**src/rtl/gen_event_pkg.sv**
```systemverilog
// Shared types and constants for the event-export arbiter.
// Slot fields are stored at full EVT_W width; narrower instances zero-extend on capture.
package gen_event_pkg;

    localparam int EVT_W = 64;

    // An event id of zero means "no parent".
    localparam logic [EVT_W-1:0] NO_PARENT = '0;

    typedef struct packed {
        logic [EVT_W-1:0] parent;
        logic [EVT_W-1:0] data;
        logic [EVT_W-1:0] cycle;
    } evt_slot_t;

endpackage

```
**src/rtl/rr_arbiter.sv**
```systemverilog
// Round-robin picker: searches from the rr pointer upward with wraparound.
// The pointer moves past the winner only when the caller consumes the grant.
module rr_arbiter #(
    parameter int NUM_REQ = 4,
    parameter int SRC_W   = $clog2(NUM_REQ)
) (
    input  logic               clock,
    input  logic               reset_n,
    input  logic [NUM_REQ-1:0] req,
    input  logic               advance,
    output logic [NUM_REQ-1:0] grant,
    output logic [SRC_W-1:0]   grant_idx,
    output logic               any_grant
);

    logic [SRC_W-1:0] rr;
    logic [SRC_W:0]   sum;
    logic [SRC_W-1:0] cand;

    always_comb begin
        grant     = '0;
        grant_idx = '0;
        any_grant = 1'b0;
        sum       = '0;
        cand      = '0;
        for (int k = 0; k < NUM_REQ; k++) begin
            // Extra bit keeps rr+k from overflowing before the modulo fold.
            sum = {1'b0, rr} + (SRC_W+1)'(k);
            if (sum >= (SRC_W+1)'(NUM_REQ))
                sum = sum - (SRC_W+1)'(NUM_REQ);
            cand = sum[SRC_W-1:0];
            if (!any_grant && req[cand]) begin
                any_grant   = 1'b1;
                grant[cand] = 1'b1;
                grant_idx   = cand;
            end
        end
    end

    always_ff @(posedge clock or negedge reset_n) begin
        if (!reset_n) begin
            rr <= '0;
        end else if (advance && any_grant) begin
            rr <= (grant_idx == SRC_W'(NUM_REQ - 1)) ? '0 : grant_idx + 1'b1;
        end
    end

endmodule

```
**src/rtl/gen_event_arbiter.sv**
```systemverilog
// Funnels NUM_REQ event sources into one registered export channel, stamping
// the acceptance cycle and assigning a monotonic id at grant.
module gen_event_arbiter
    import gen_event_pkg::*;
#(
    parameter int                NUM_REQ = 4,
    parameter int                DATA_W  = 64,
    parameter logic [DATA_W-1:0] ID_BASE = DATA_W'(1),
    parameter int                SRC_W   = $clog2(NUM_REQ)
) (
    input  logic                      clock,
    input  logic                      reset_n,
    input  logic                      enable,
    input  logic [NUM_REQ-1:0]        req_valid,
    output logic [NUM_REQ-1:0]        req_ready,
    input  logic [NUM_REQ*DATA_W-1:0] req_parent,
    input  logic [NUM_REQ*DATA_W-1:0] req_data,
    output logic                      out_valid,
    input  logic                      out_ready,
    output logic [DATA_W-1:0]         out_id,
    output logic [DATA_W-1:0]         out_parent,
    output logic [DATA_W-1:0]         out_cycle,
    output logic [DATA_W-1:0]         out_data,
    output logic [SRC_W-1:0]          out_src,
    output logic [DATA_W-1:0]         issued_count
);

    logic [DATA_W-1:0]             cycle_cnt;
    logic [DATA_W-1:0]             id_cnt;
    logic [NUM_REQ-1:0]            full_q;
    evt_slot_t [NUM_REQ-1:0]       slot_q;
    logic [NUM_REQ-1:0]            grant;
    logic [NUM_REQ-1:0]            pop;
    logic [NUM_REQ-1:0]            accept;
    logic [SRC_W-1:0]              grant_idx;
    logic                          any_grant;
    logic                          load;
    evt_slot_t                     win;

    assign load = !out_valid || out_ready;
    assign pop  = load ? grant : '0;

    // A slot being drained this cycle can take a new request in the same cycle.
    assign req_ready = reset_n ? ({NUM_REQ{enable}} & (~full_q | pop)) : '0;
    assign accept    = req_valid & req_ready;
    assign win       = slot_q[grant_idx];

    rr_arbiter #(
        .NUM_REQ (NUM_REQ),
        .SRC_W   (SRC_W)
    ) u_rr (
        .clock     (clock),
        .reset_n   (reset_n),
        .req       (full_q),
        .advance   (load),
        .grant     (grant),
        .grant_idx (grant_idx),
        .any_grant (any_grant)
    );

    always_ff @(posedge clock or negedge reset_n) begin
        if (!reset_n) begin
            cycle_cnt <= '0;
        end else begin
            cycle_cnt <= cycle_cnt + 1'b1;
        end
    end

    // Capture stamps the pre-increment cycle value seen at the accepting edge.
    always_ff @(posedge clock or negedge reset_n) begin
        if (!reset_n) begin
            full_q <= '0;
            slot_q <= '0;
        end else begin
            for (int i = 0; i < NUM_REQ; i++) begin
                if (accept[i]) begin
                    full_q[i]        <= 1'b1;
                    slot_q[i].parent <= EVT_W'(req_parent[i*DATA_W +: DATA_W]);
                    slot_q[i].data   <= EVT_W'(req_data[i*DATA_W +: DATA_W]);
                    slot_q[i].cycle  <= EVT_W'(cycle_cnt);
                end else if (pop[i]) begin
                    full_q[i] <= 1'b0;
                end
            end
        end
    end

    always_ff @(posedge clock or negedge reset_n) begin
        if (!reset_n) begin
            out_valid    <= 1'b0;
            out_id       <= '0;
            out_parent   <= NO_PARENT[DATA_W-1:0];
            out_cycle    <= '0;
            out_data     <= '0;
            out_src      <= '0;
            id_cnt       <= ID_BASE;
            issued_count <= '0;
        end else if (load) begin
            if (any_grant) begin
                out_valid    <= 1'b1;
                out_id       <= id_cnt;
                out_parent   <= win.parent[DATA_W-1:0];
                out_data     <= win.data[DATA_W-1:0];
                out_cycle    <= win.cycle[DATA_W-1:0];
                out_src      <= grant_idx;
                id_cnt       <= id_cnt + 1'b1;
                issued_count <= issued_count + 1'b1;
            end else begin
                out_valid <= 1'b0;
            end
        end
    end

endmodule

```
**config.mk**
```make
export PLATFORM = asap7
export DESIGN_NAME = gen_event_arbiter
export DESIGN_NICKNAME = d
export VERILOG_FILES = /design/src/rtl/gen_event_pkg.sv /design/src/rtl/rr_arbiter.sv /design/src/rtl/gen_event_arbiter.sv
export SDC_FILE = /design/constraint.sdc
export NUM_CORES = 2
export LEC_CHECK = 0
export BUFFER_PORTS_ARGS = -buffer_cell BUFx2_ASAP7_75t_R
export CAP_MARGIN = 10
export CELL_PAD_IN_SITES_DETAIL_PLACEMENT = 0
export CELL_PAD_IN_SITES_GLOBAL_PLACEMENT = 2
export CORE_ASPECT_RATIO = 0.5
export CORE_MARGIN = 1.5
export CORE_UTILIZATION = 35
export CORNER = TC
export DETAILED_ROUTE_END_ITERATION = 6
export GPL_TIMING_DRIVEN = 0
export PLACE_DENSITY = 0.75
export SLEW_MARGIN = 20
export SYNTH_ARGS = -nofsm -noshare
export SYNTH_HDL_FRONTEND = slang
export SYNTH_HIERARCHICAL = 1
export SYNTH_MINIMUM_KEEP_SIZE = 0
export SYNTH_SLANG_ARGS = --single-unit
```
**constraint.sdc**
```tcl
# times in ps, capacitances in fF
create_clock -name clock -period 379 [get_ports clock]
set_input_delay 18.95 -clock clock [delete_from_list [all_inputs] [get_ports clock]]
set_output_delay 18.95 -clock clock [all_outputs]
set_load 5 [all_outputs]
```
Word level (Yosys, flattened, before mapping)
Cells that the tools add are included.
{ "totals": {"ff_bits": 1225, "out_inout_bits": 327, "word_cells": 122} }
{ "op_classes": {"n_addsub": 11, "order_cmp": 13, "n_eq_ne": 1, "n_mux": 46, "n_bitwise": 7, "reduce_logical": 18} }
{ "ops": {"columns": ["operator", "n"], "rows": [
  ["192-bit binary-select mux with 2-bit select", 1],
  ["64-bit by 1-bit adder with 64-bit output, second input constant", 3],
  ["192-bit two-way mux", 1],
  ["4-bit two-way mux", 6],
  ["1-bit two-way mux", 21],
  ["2-bit two-way mux", 9],
  ["4-bit bitwise OR", 4],
  ["2-bit by 3-bit less-than comparator with 1-bit output, second input constant", 5],
  ["3-bit >= comparator, second input constant", 3],
  ["4-bit AND", 2],
  ["1-bit binary-select mux with 2-bit select", 4],
  ["1-bit demux with 2-bit select", 4],
  ["2-bit by 1-bit >= comparator with 1-bit output, second input constant", 4],
  ["1-bit logical AND", 8],
  ["2-bit nonzero test", 4],
  ["2-bit by 1-bit subtractor with 2-bit output, second input constant", 4],
  ["2-bit by 2-bit adder with 3-bit output, second input constant", 2],
  ["1-bit logical NOT", 4],
  ["4-bit inverter", 1],
  ["2-bit by 1-bit adder with 3-bit output, second input constant", 1],
  ["2-bit by 3-bit >= comparator with 1-bit output, second input constant", 1],
  ["2-bit by 1-bit adder with 2-bit output, second input constant", 1],
  ["2-bit equality test, second input constant", 1],
  ["2-bit AND reduction", 1],
  ["1-bit logical OR", 1]
]} }

Longest topological paths before layout
{ "depth": {"word_depth": 20, "depth_mapped": 14, "ltp_nobuf": 11} }

Cells and area by module
Netlist, hierarchy kept.
{ "modules_own_cells": {"columns": ["mod", "n_inst", "cells_each", "area_per_inst_um2"], "rows": [
  ["gen_event_arbiter", 1, 5694, 859.024],
  ["rr_arbiter", 1, 31, 3.630]
]} }

Least setup slack after synthesis
OpenSTA, ideal clock, no wires.
{ "synth_timing": {"path_kind": "register to register", "startpoint": "reg full_q[1]", "endpoint": "reg slot_q[411] (netlist bit)", "arrival_ps": 416.2, "required_time_ps": 360.2, "slack_ps": -56.0, "path_stages_with_launch": 15, "period_less_slack_ps": 435.0, "path_cell_list": "DFFASRHQNx1 INVx1 INVx3 AO221x2 AOI22x1 INVx1 AND2x2 AO21x1 AND3x1 BUFx2 AND2x2 BUFx2 BUFx2 NAND2x1 OA21x2"} }
{ "synth_via": {"elab_chain_len": 17, "elab_cells_between_ends": 29, "cone_classes": "mux (17); bitwise (6); reduce/logical (6)"} }
{ "synth_lines": {"columns": ["item", "line", "rtl"], "rows": [
  ["from (decl)", "gen_event_arbiter.sv:30", "logic [NUM_REQ-1:0] full_q;"],
  ["from (signal assigned)", "gen_event_arbiter.sv:72", "full_q <= '0;"],
  ["from (signal, indexed assignment)", "gen_event_arbiter.sv:77", "full_q[i] <= 1'b1;"],
  ["from (signal, indexed assignment)", "gen_event_arbiter.sv:82", "full_q[i] <= 1'b0;"],
  ["1-bit binary-select mux with 2-bit select", "rr_arbiter.sv:32", "if (!any_grant && req[cand]) begin"],
  ["1-bit two-way mux (not written as such)", "rr_arbiter.sv:32", null],
  ["1-bit two-way mux", "rr_arbiter.sv:32", null],
  ["1-bit logical NOT", "rr_arbiter.sv:32", null],
  ["1-bit logical AND", "rr_arbiter.sv:32", null],
  ["1-bit two-way mux", "rr_arbiter.sv:32", null],
  ["1-bit logical NOT", "rr_arbiter.sv:32", null],
  ["1-bit logical AND", "rr_arbiter.sv:32", null],
  ["[2 not listed]", null, null],
  ["1-bit logical AND", "rr_arbiter.sv:32", null],
  ["4-bit two-way mux *", "rr_arbiter.sv:32", null],
  ["via grant[2]", "gen_event_arbiter.sv:32", "logic [NUM_REQ-1:0] grant;"],
  ["4-bit two-way mux *", "gen_event_arbiter.sv:41", "assign pop = load ? grant : '0;"],
  ["4-bit bitwise OR *", "gen_event_arbiter.sv:44", "assign req_ready = reset_n ? ({NUM_REQ{enable}} & (~full_q | pop)) : '0;"],
  ["4-bit AND *", "gen_event_arbiter.sv:44", null],
  ["4-bit two-way mux *", "gen_event_arbiter.sv:44", null],
  ["4-bit AND *", "gen_event_arbiter.sv:45", "assign accept = req_valid & req_ready;"],
  ["to (decl)", "gen_event_arbiter.sv:31", "evt_slot_t [NUM_REQ-1:0] slot_q;"]
]} }
Mark *: on every way through the listed nets, which the timed path passes. The rest lies on a longest branch. The select of a mux whose other input is x is not followed.
A chain may end at the register's enable or synchronous reset.

Worst setup path in the final report
{ "layout_timing": {"startpoint": "reg full_q[1]", "endpoint": "reg issued_count[63]"} }
{ "layout_via": {"elab_chain_len": 13, "elab_cells_between_ends": 19, "cone_classes": "mux (12); reduce/logical (7)"} }
{ "layout_lines": {"columns": ["item", "line", "rtl"], "rows": [
  ["1-bit binary-select mux with 2-bit select", "rr_arbiter.sv:32", null],
  ["1-bit two-way mux (not written as such)", "rr_arbiter.sv:32", null],
  ["1-bit two-way mux", "rr_arbiter.sv:32", null],
  ["1-bit logical NOT", "rr_arbiter.sv:32", null],
  ["1-bit logical AND", "rr_arbiter.sv:32", null],
  ["1-bit two-way mux", "rr_arbiter.sv:32", null],
  ["1-bit logical NOT", "rr_arbiter.sv:32", null],
  ["1-bit logical AND", "rr_arbiter.sv:32", null],
  ["1-bit two-way mux", "rr_arbiter.sv:32", null],
  ["1-bit logical NOT", "rr_arbiter.sv:32", null],
  ["1-bit logical AND", "rr_arbiter.sv:32", null],
  ["1-bit two-way mux *", "rr_arbiter.sv:32", null],
  ["via any_grant", "gen_event_arbiter.sv:36", "logic any_grant;"],
  ["2-bit AND reduction (no line) *", null, null],
  ["to (signal assigned)", "gen_event_arbiter.sv:107", "issued_count <= issued_count + 1'b1;"],
  ["to (decl)", "gen_event_arbiter.sv:25", "output logic [DATA_W-1:0] issued_count"]
]} }
Marked as above.

==> flow_metrics.py <==
metrics = {
    "sta": {
        "slew_headroom_pct": 35.7,
        "setup_slack_ps": -88.0,
        "fin_crit_sh_pct": 123,
        "setup_violations": 1254,
        "finalHoldViolCount": 1,
        "slew_viol_final": 0,
        "skew_ps": 12.4,
        "hold_slack_ps": -0.421,
        "rsz0062_at_grt": "true",
        "min_period_ps": 467,
        "fmax_mhz": 2140,
        "tightest_slew_ps": 206,
    },
    "synthesis": {
        "synthCells": 5725,
        "yosys.area_share.simple_pct": 16.7,
        "syn_avg_cell_area_sq_um": 0.151,
        "ys_ff_latch": 1225,
        "synth_fa_ha_area_share_pct": 0,
        "synth_comb_area_leader": "compound AO/OA/AOI/OAI gates",
        "synth_compound_area_share_pct": 19.0,
        "syn_area_sq_um": 863,
        "synth-xor-area-share_pct": 2.92,
        "ys_warn_count": 33,
        "ys_seq_area_share_pct": 53.8,
        "ys_types": 32,
    },
    "grt": {
        "grt_util_all_layers_pct": 12.8,
        "grt_pass1_wl_mm": 42.7,
        "grt_overflow": 0,
        "grt_max_degree": 78,
        "grt_pass1_vias": 65314,
    },
    "layout": {
        "fin_util_pct": 50.7,
        "num_antenna_cells": 0,
        "fin_nets": 10871,
        "multi_input_area_sq_um": 335,
        "fillCellCount": 12477,
        "drive_gt1_share_pct": 46.3,
        "seqCellArea_sq_um": 464,
        "area_delta_synth_final_pct": 43.6,
    },
    "die": {
        "die_w_microns": 73.2,
        "coreArea_sq_mm": 0.00244,
        "die_area_sq_mm": 0.00279,
        "start_util_pct": 35.3,
        "rows": 129,
        "ios": 847,
        "die_h_microns": 38.1,
    },
    "drt": {
        "initialDrtViolationCount": 1974,
        "ant_nets": 0,
        "vias": 78357,
        "routed_wl_mm": 32.6,
        "firstDrtPassIters": 6,
        "post_drt_via_cell_ratio": 7.26,
        "drc": 0,
        "wl_per_cell_microns": 3.02,
    },
    "run": {
        "max_cap_violations": 0,
    },
    "clock_tree": {
        "root_buffer": "BUFx16f",
        "clk_pin_slew_ps": 22,
        "htreeDepth": 3,
        "worstSkewPairLatency_ps": 109,
        "cts_sinks": 1225,
        "cts_tree": "done",
        "clockBufferDepth": 3,
        "numCtsBuffers": 66,
    },
    "place": {
        "hpwl_mm": 22.4,
        "place_worst_setup_slack_ps": -148,
        "gp_congestion": 0.597,
        "io_buffers": 842,
    },
    "setup_path": {
        "startpoint_type": "flip-flop",
        "critPathArrivalTime_ps": 549,
        "end_kind": "flip-flop",
        "max_stage_delay_ps": 66,
        "crit_chain": "INVx2 > BUFx3 > OR4x2 > BUFx6f > OAI21x1 > BUFx6f > OR5x2 > OR4x2 > OR4x1 > OR4x1 > XNOR2x1",
        "worstSetupPathType": "flip-flop to flip-flop",
        "cp_slowest_cell": "DFFASRHQNx1",
        "cp.required_ps": 461,
        "path_max_fanout": 6,
    },
    "pwr": {
        "leakage_nw": 923,
        "p_per_area_mw_per_mm2": 17300,
        "peakVddDrop_v": 0.00628,
    },
    "outcome": {
        "violations": "negative hold slack, negative setup slack",
        "outcome": "complete, but fails checks",
    },
    "worst_hold_path": {
        "min_path_type": "input pin to flip-flop",
    },
}
[power breakdown]
| part | total, mW | leakage, nW | internal (mW) | switching [mW] |
|---|---|---|---|---|
| logic | 10.8 | 654 | 5.06 | 5.75 |
| registers | 7.14 | 212 | 6.09 | 1.04 |
| clock network | 3.50 | 57.3 | 2.07 | 1.43 |
[logic make-up after synthesis]
logic type      count (synthesis)
simple gates                 1603
compound gates               1556
flops                        1225
other cells                     2
buf+inv                      1182
xor+xnor                      157
[layout by cell type (no fill, tap or decap), types with 4 or more instances in the layout]
master,netlist,routed
BUFx2,442,3497
DFFASRHQNx1,1225,1225
TIEHIx1,2,1225
INVx1,731,725
AO21x1,615,615
NAND2x1,482,467
OA211x2,385,385
NOR2x1,357,347
AND3x1,342,339
AOI21x1,252,252
OA21x2,182,182
OR4x1,118,117
AND2x2,122,117
BUFx3,3,104
AO221x1,100,100
OR3x1,98,97
BUFx24,0,85
BUFx12f,0,81
XNOR2x2,80,80
XOR2x2,75,75
BUFx6f,4,61
OR5x1,48,47
OR2x2,30,30
BUFx4f,1,30
NAND2x2,0,15
OAI21x1,14,14
BUFx8,0,14
BUFx10,0,11
NOR2x2,0,10
INVx2,0,6
INVx3,1,6
AND2x4,0,5
NOR3x1,4,4
AOI22x1,4,4
[flip-flops by register name, indices dropped and copies added (netlist names)]
| signal | cells |
|---|---|
| cycle_cnt | 64 |
| full_q | 4 |
| id_cnt | 64 |
| issued_count | 64 |
| out_cycle | 64 |
| out_data | 64 |
| out_id | 64 |
| out_parent | 64 |
| out_src | 2 |
| out_valid | 1 |
| slot_q | 768 |
| u_rr/rr | 2 |
[worst paths after layout]
check	from	end	slack, ps	cells past startpoint
worst max-delay path	full_q[1]	issued_count[63]	-88	11
min in group asynchronous	reset_n	out_cycle[58]	19	6
max in group asynchronous	reset_n	out_id[40]	-78	11
worst min-delay path	req_data[217]	slot_q[665]	-0.4	6
worst max register to register	full_q[1]	issued_count[63]	-88	11
worst min register to register	cycle_cnt[0]	cycle_cnt[0]	47	0
[final cells by class]
| cell class | instances | share of cell area [%] |
|---|---|---|
| tie cells | 1225 | 4.33 |
| inverters | 732 | 2.59 |
| multi-input cells | 3316 | 27.0 |
| plain buffers | 447 | 3.69 |
| clock inverters | 13 | 0.121 |
| well taps | 389 | 0.916 |
| clock buffers | 104 | 2.82 |
| repair buffers | 3338 | 21.0 |
| flip-flops and latches | 1225 | 37.5 |
[routing by layer]
| layer | global-route usage, % | part of all wire (%) | wire length (microns) |
|---|---|---|---|
| M6 | 0.0612 | 0.049 | 16 |
| M5 | 5.01 | 6.3 | 2040 |
| M7 | 0 | 0.034 | 11 |
| M2 | 27.2 | 33 | 10800 |
| M3 | 27.7 | 51 | 16800 |
| M4 | 2.70 | 8.9 | 2910 |
[worst max-delay path, delay by kind of cell, from the launching register on]
family / cells / cell delay, ps
AOI/OAI and AO/OA: 1 / 25
DFF: 1 / 66
xor gates and xnor gates: 1 / 15
buffers and inverters: 4 / 89
and+or+nand+nor: 5 / 238
[through the flow]
| stage | cell area, sq um | std cells | total power [mW] | setup TNS (ps) | hold WS (ps) |
|---|---|---|---|---|---|
| final | 1240 | 10789 | 21.4 | -52046 | -0.421 |
| after global placement | 991 | 8179 | 16.8 | -4658740 | 43.6 |
| after floorplan | 918 | 6948 | 14.4 | -89.8 | -7.72 |
| after detailed placement | 998 | 8196 | 16.7 | -83614 | 35.6 |
| after CTS | 1180 | 10061 | 20.7 | -61893 | -46.9 |
| after global routing | 1240 | 10789 | 22.0 | -64111 | -2.37 |
[synth_stat cells]
master,count,share of area (%)
AOI22x1,4,0.068
TIEHIx1,2,0.010
DFFASRHQNx1,1225,54
BUFx2,442,3.7
NOR2x1,357,3.6
OA211x2,385,5.2
AND2x2,122,1.2
OR3x1,98,0.99
AOI21x1,252,3.4
NOR3x1,4,0.074
BUFx3,3,0.030
OR4x2,2,0.027
OR5x1,48,0.65
OA22x2,2,0.034
OR4x1,118,1.4
OAI21x1,14,0.19
OR2x2,30,0.30
AND3x1,342,3.5
XNOR2x2,80,1.5
NAND2x1,482,4.9
AO21x1,615,6.2
XOR2x1,1,0.020
BUFx4f,1,0.014
AO221x2,1,0.019
XNOR2x1,1,0.020
BUFx6f,4,0.068
XOR2x2,75,1.4
AO221x1,100,1.7
OA21x2,182,2.2
INVx1,731,3.7
AO22x1,1,0.015
INVx3,1,0.0085
[what timing repair did]
item                                    CTS  global route
gates cloned                             20            10
setup buffers                            50            46
setup endpoints to repair              1141          1315
endpoints found under the hold margin   991           333
pin swaps                                36            37
hold buffers                           1679           681
Note: power is estimated with default switching activity, not from simulation.
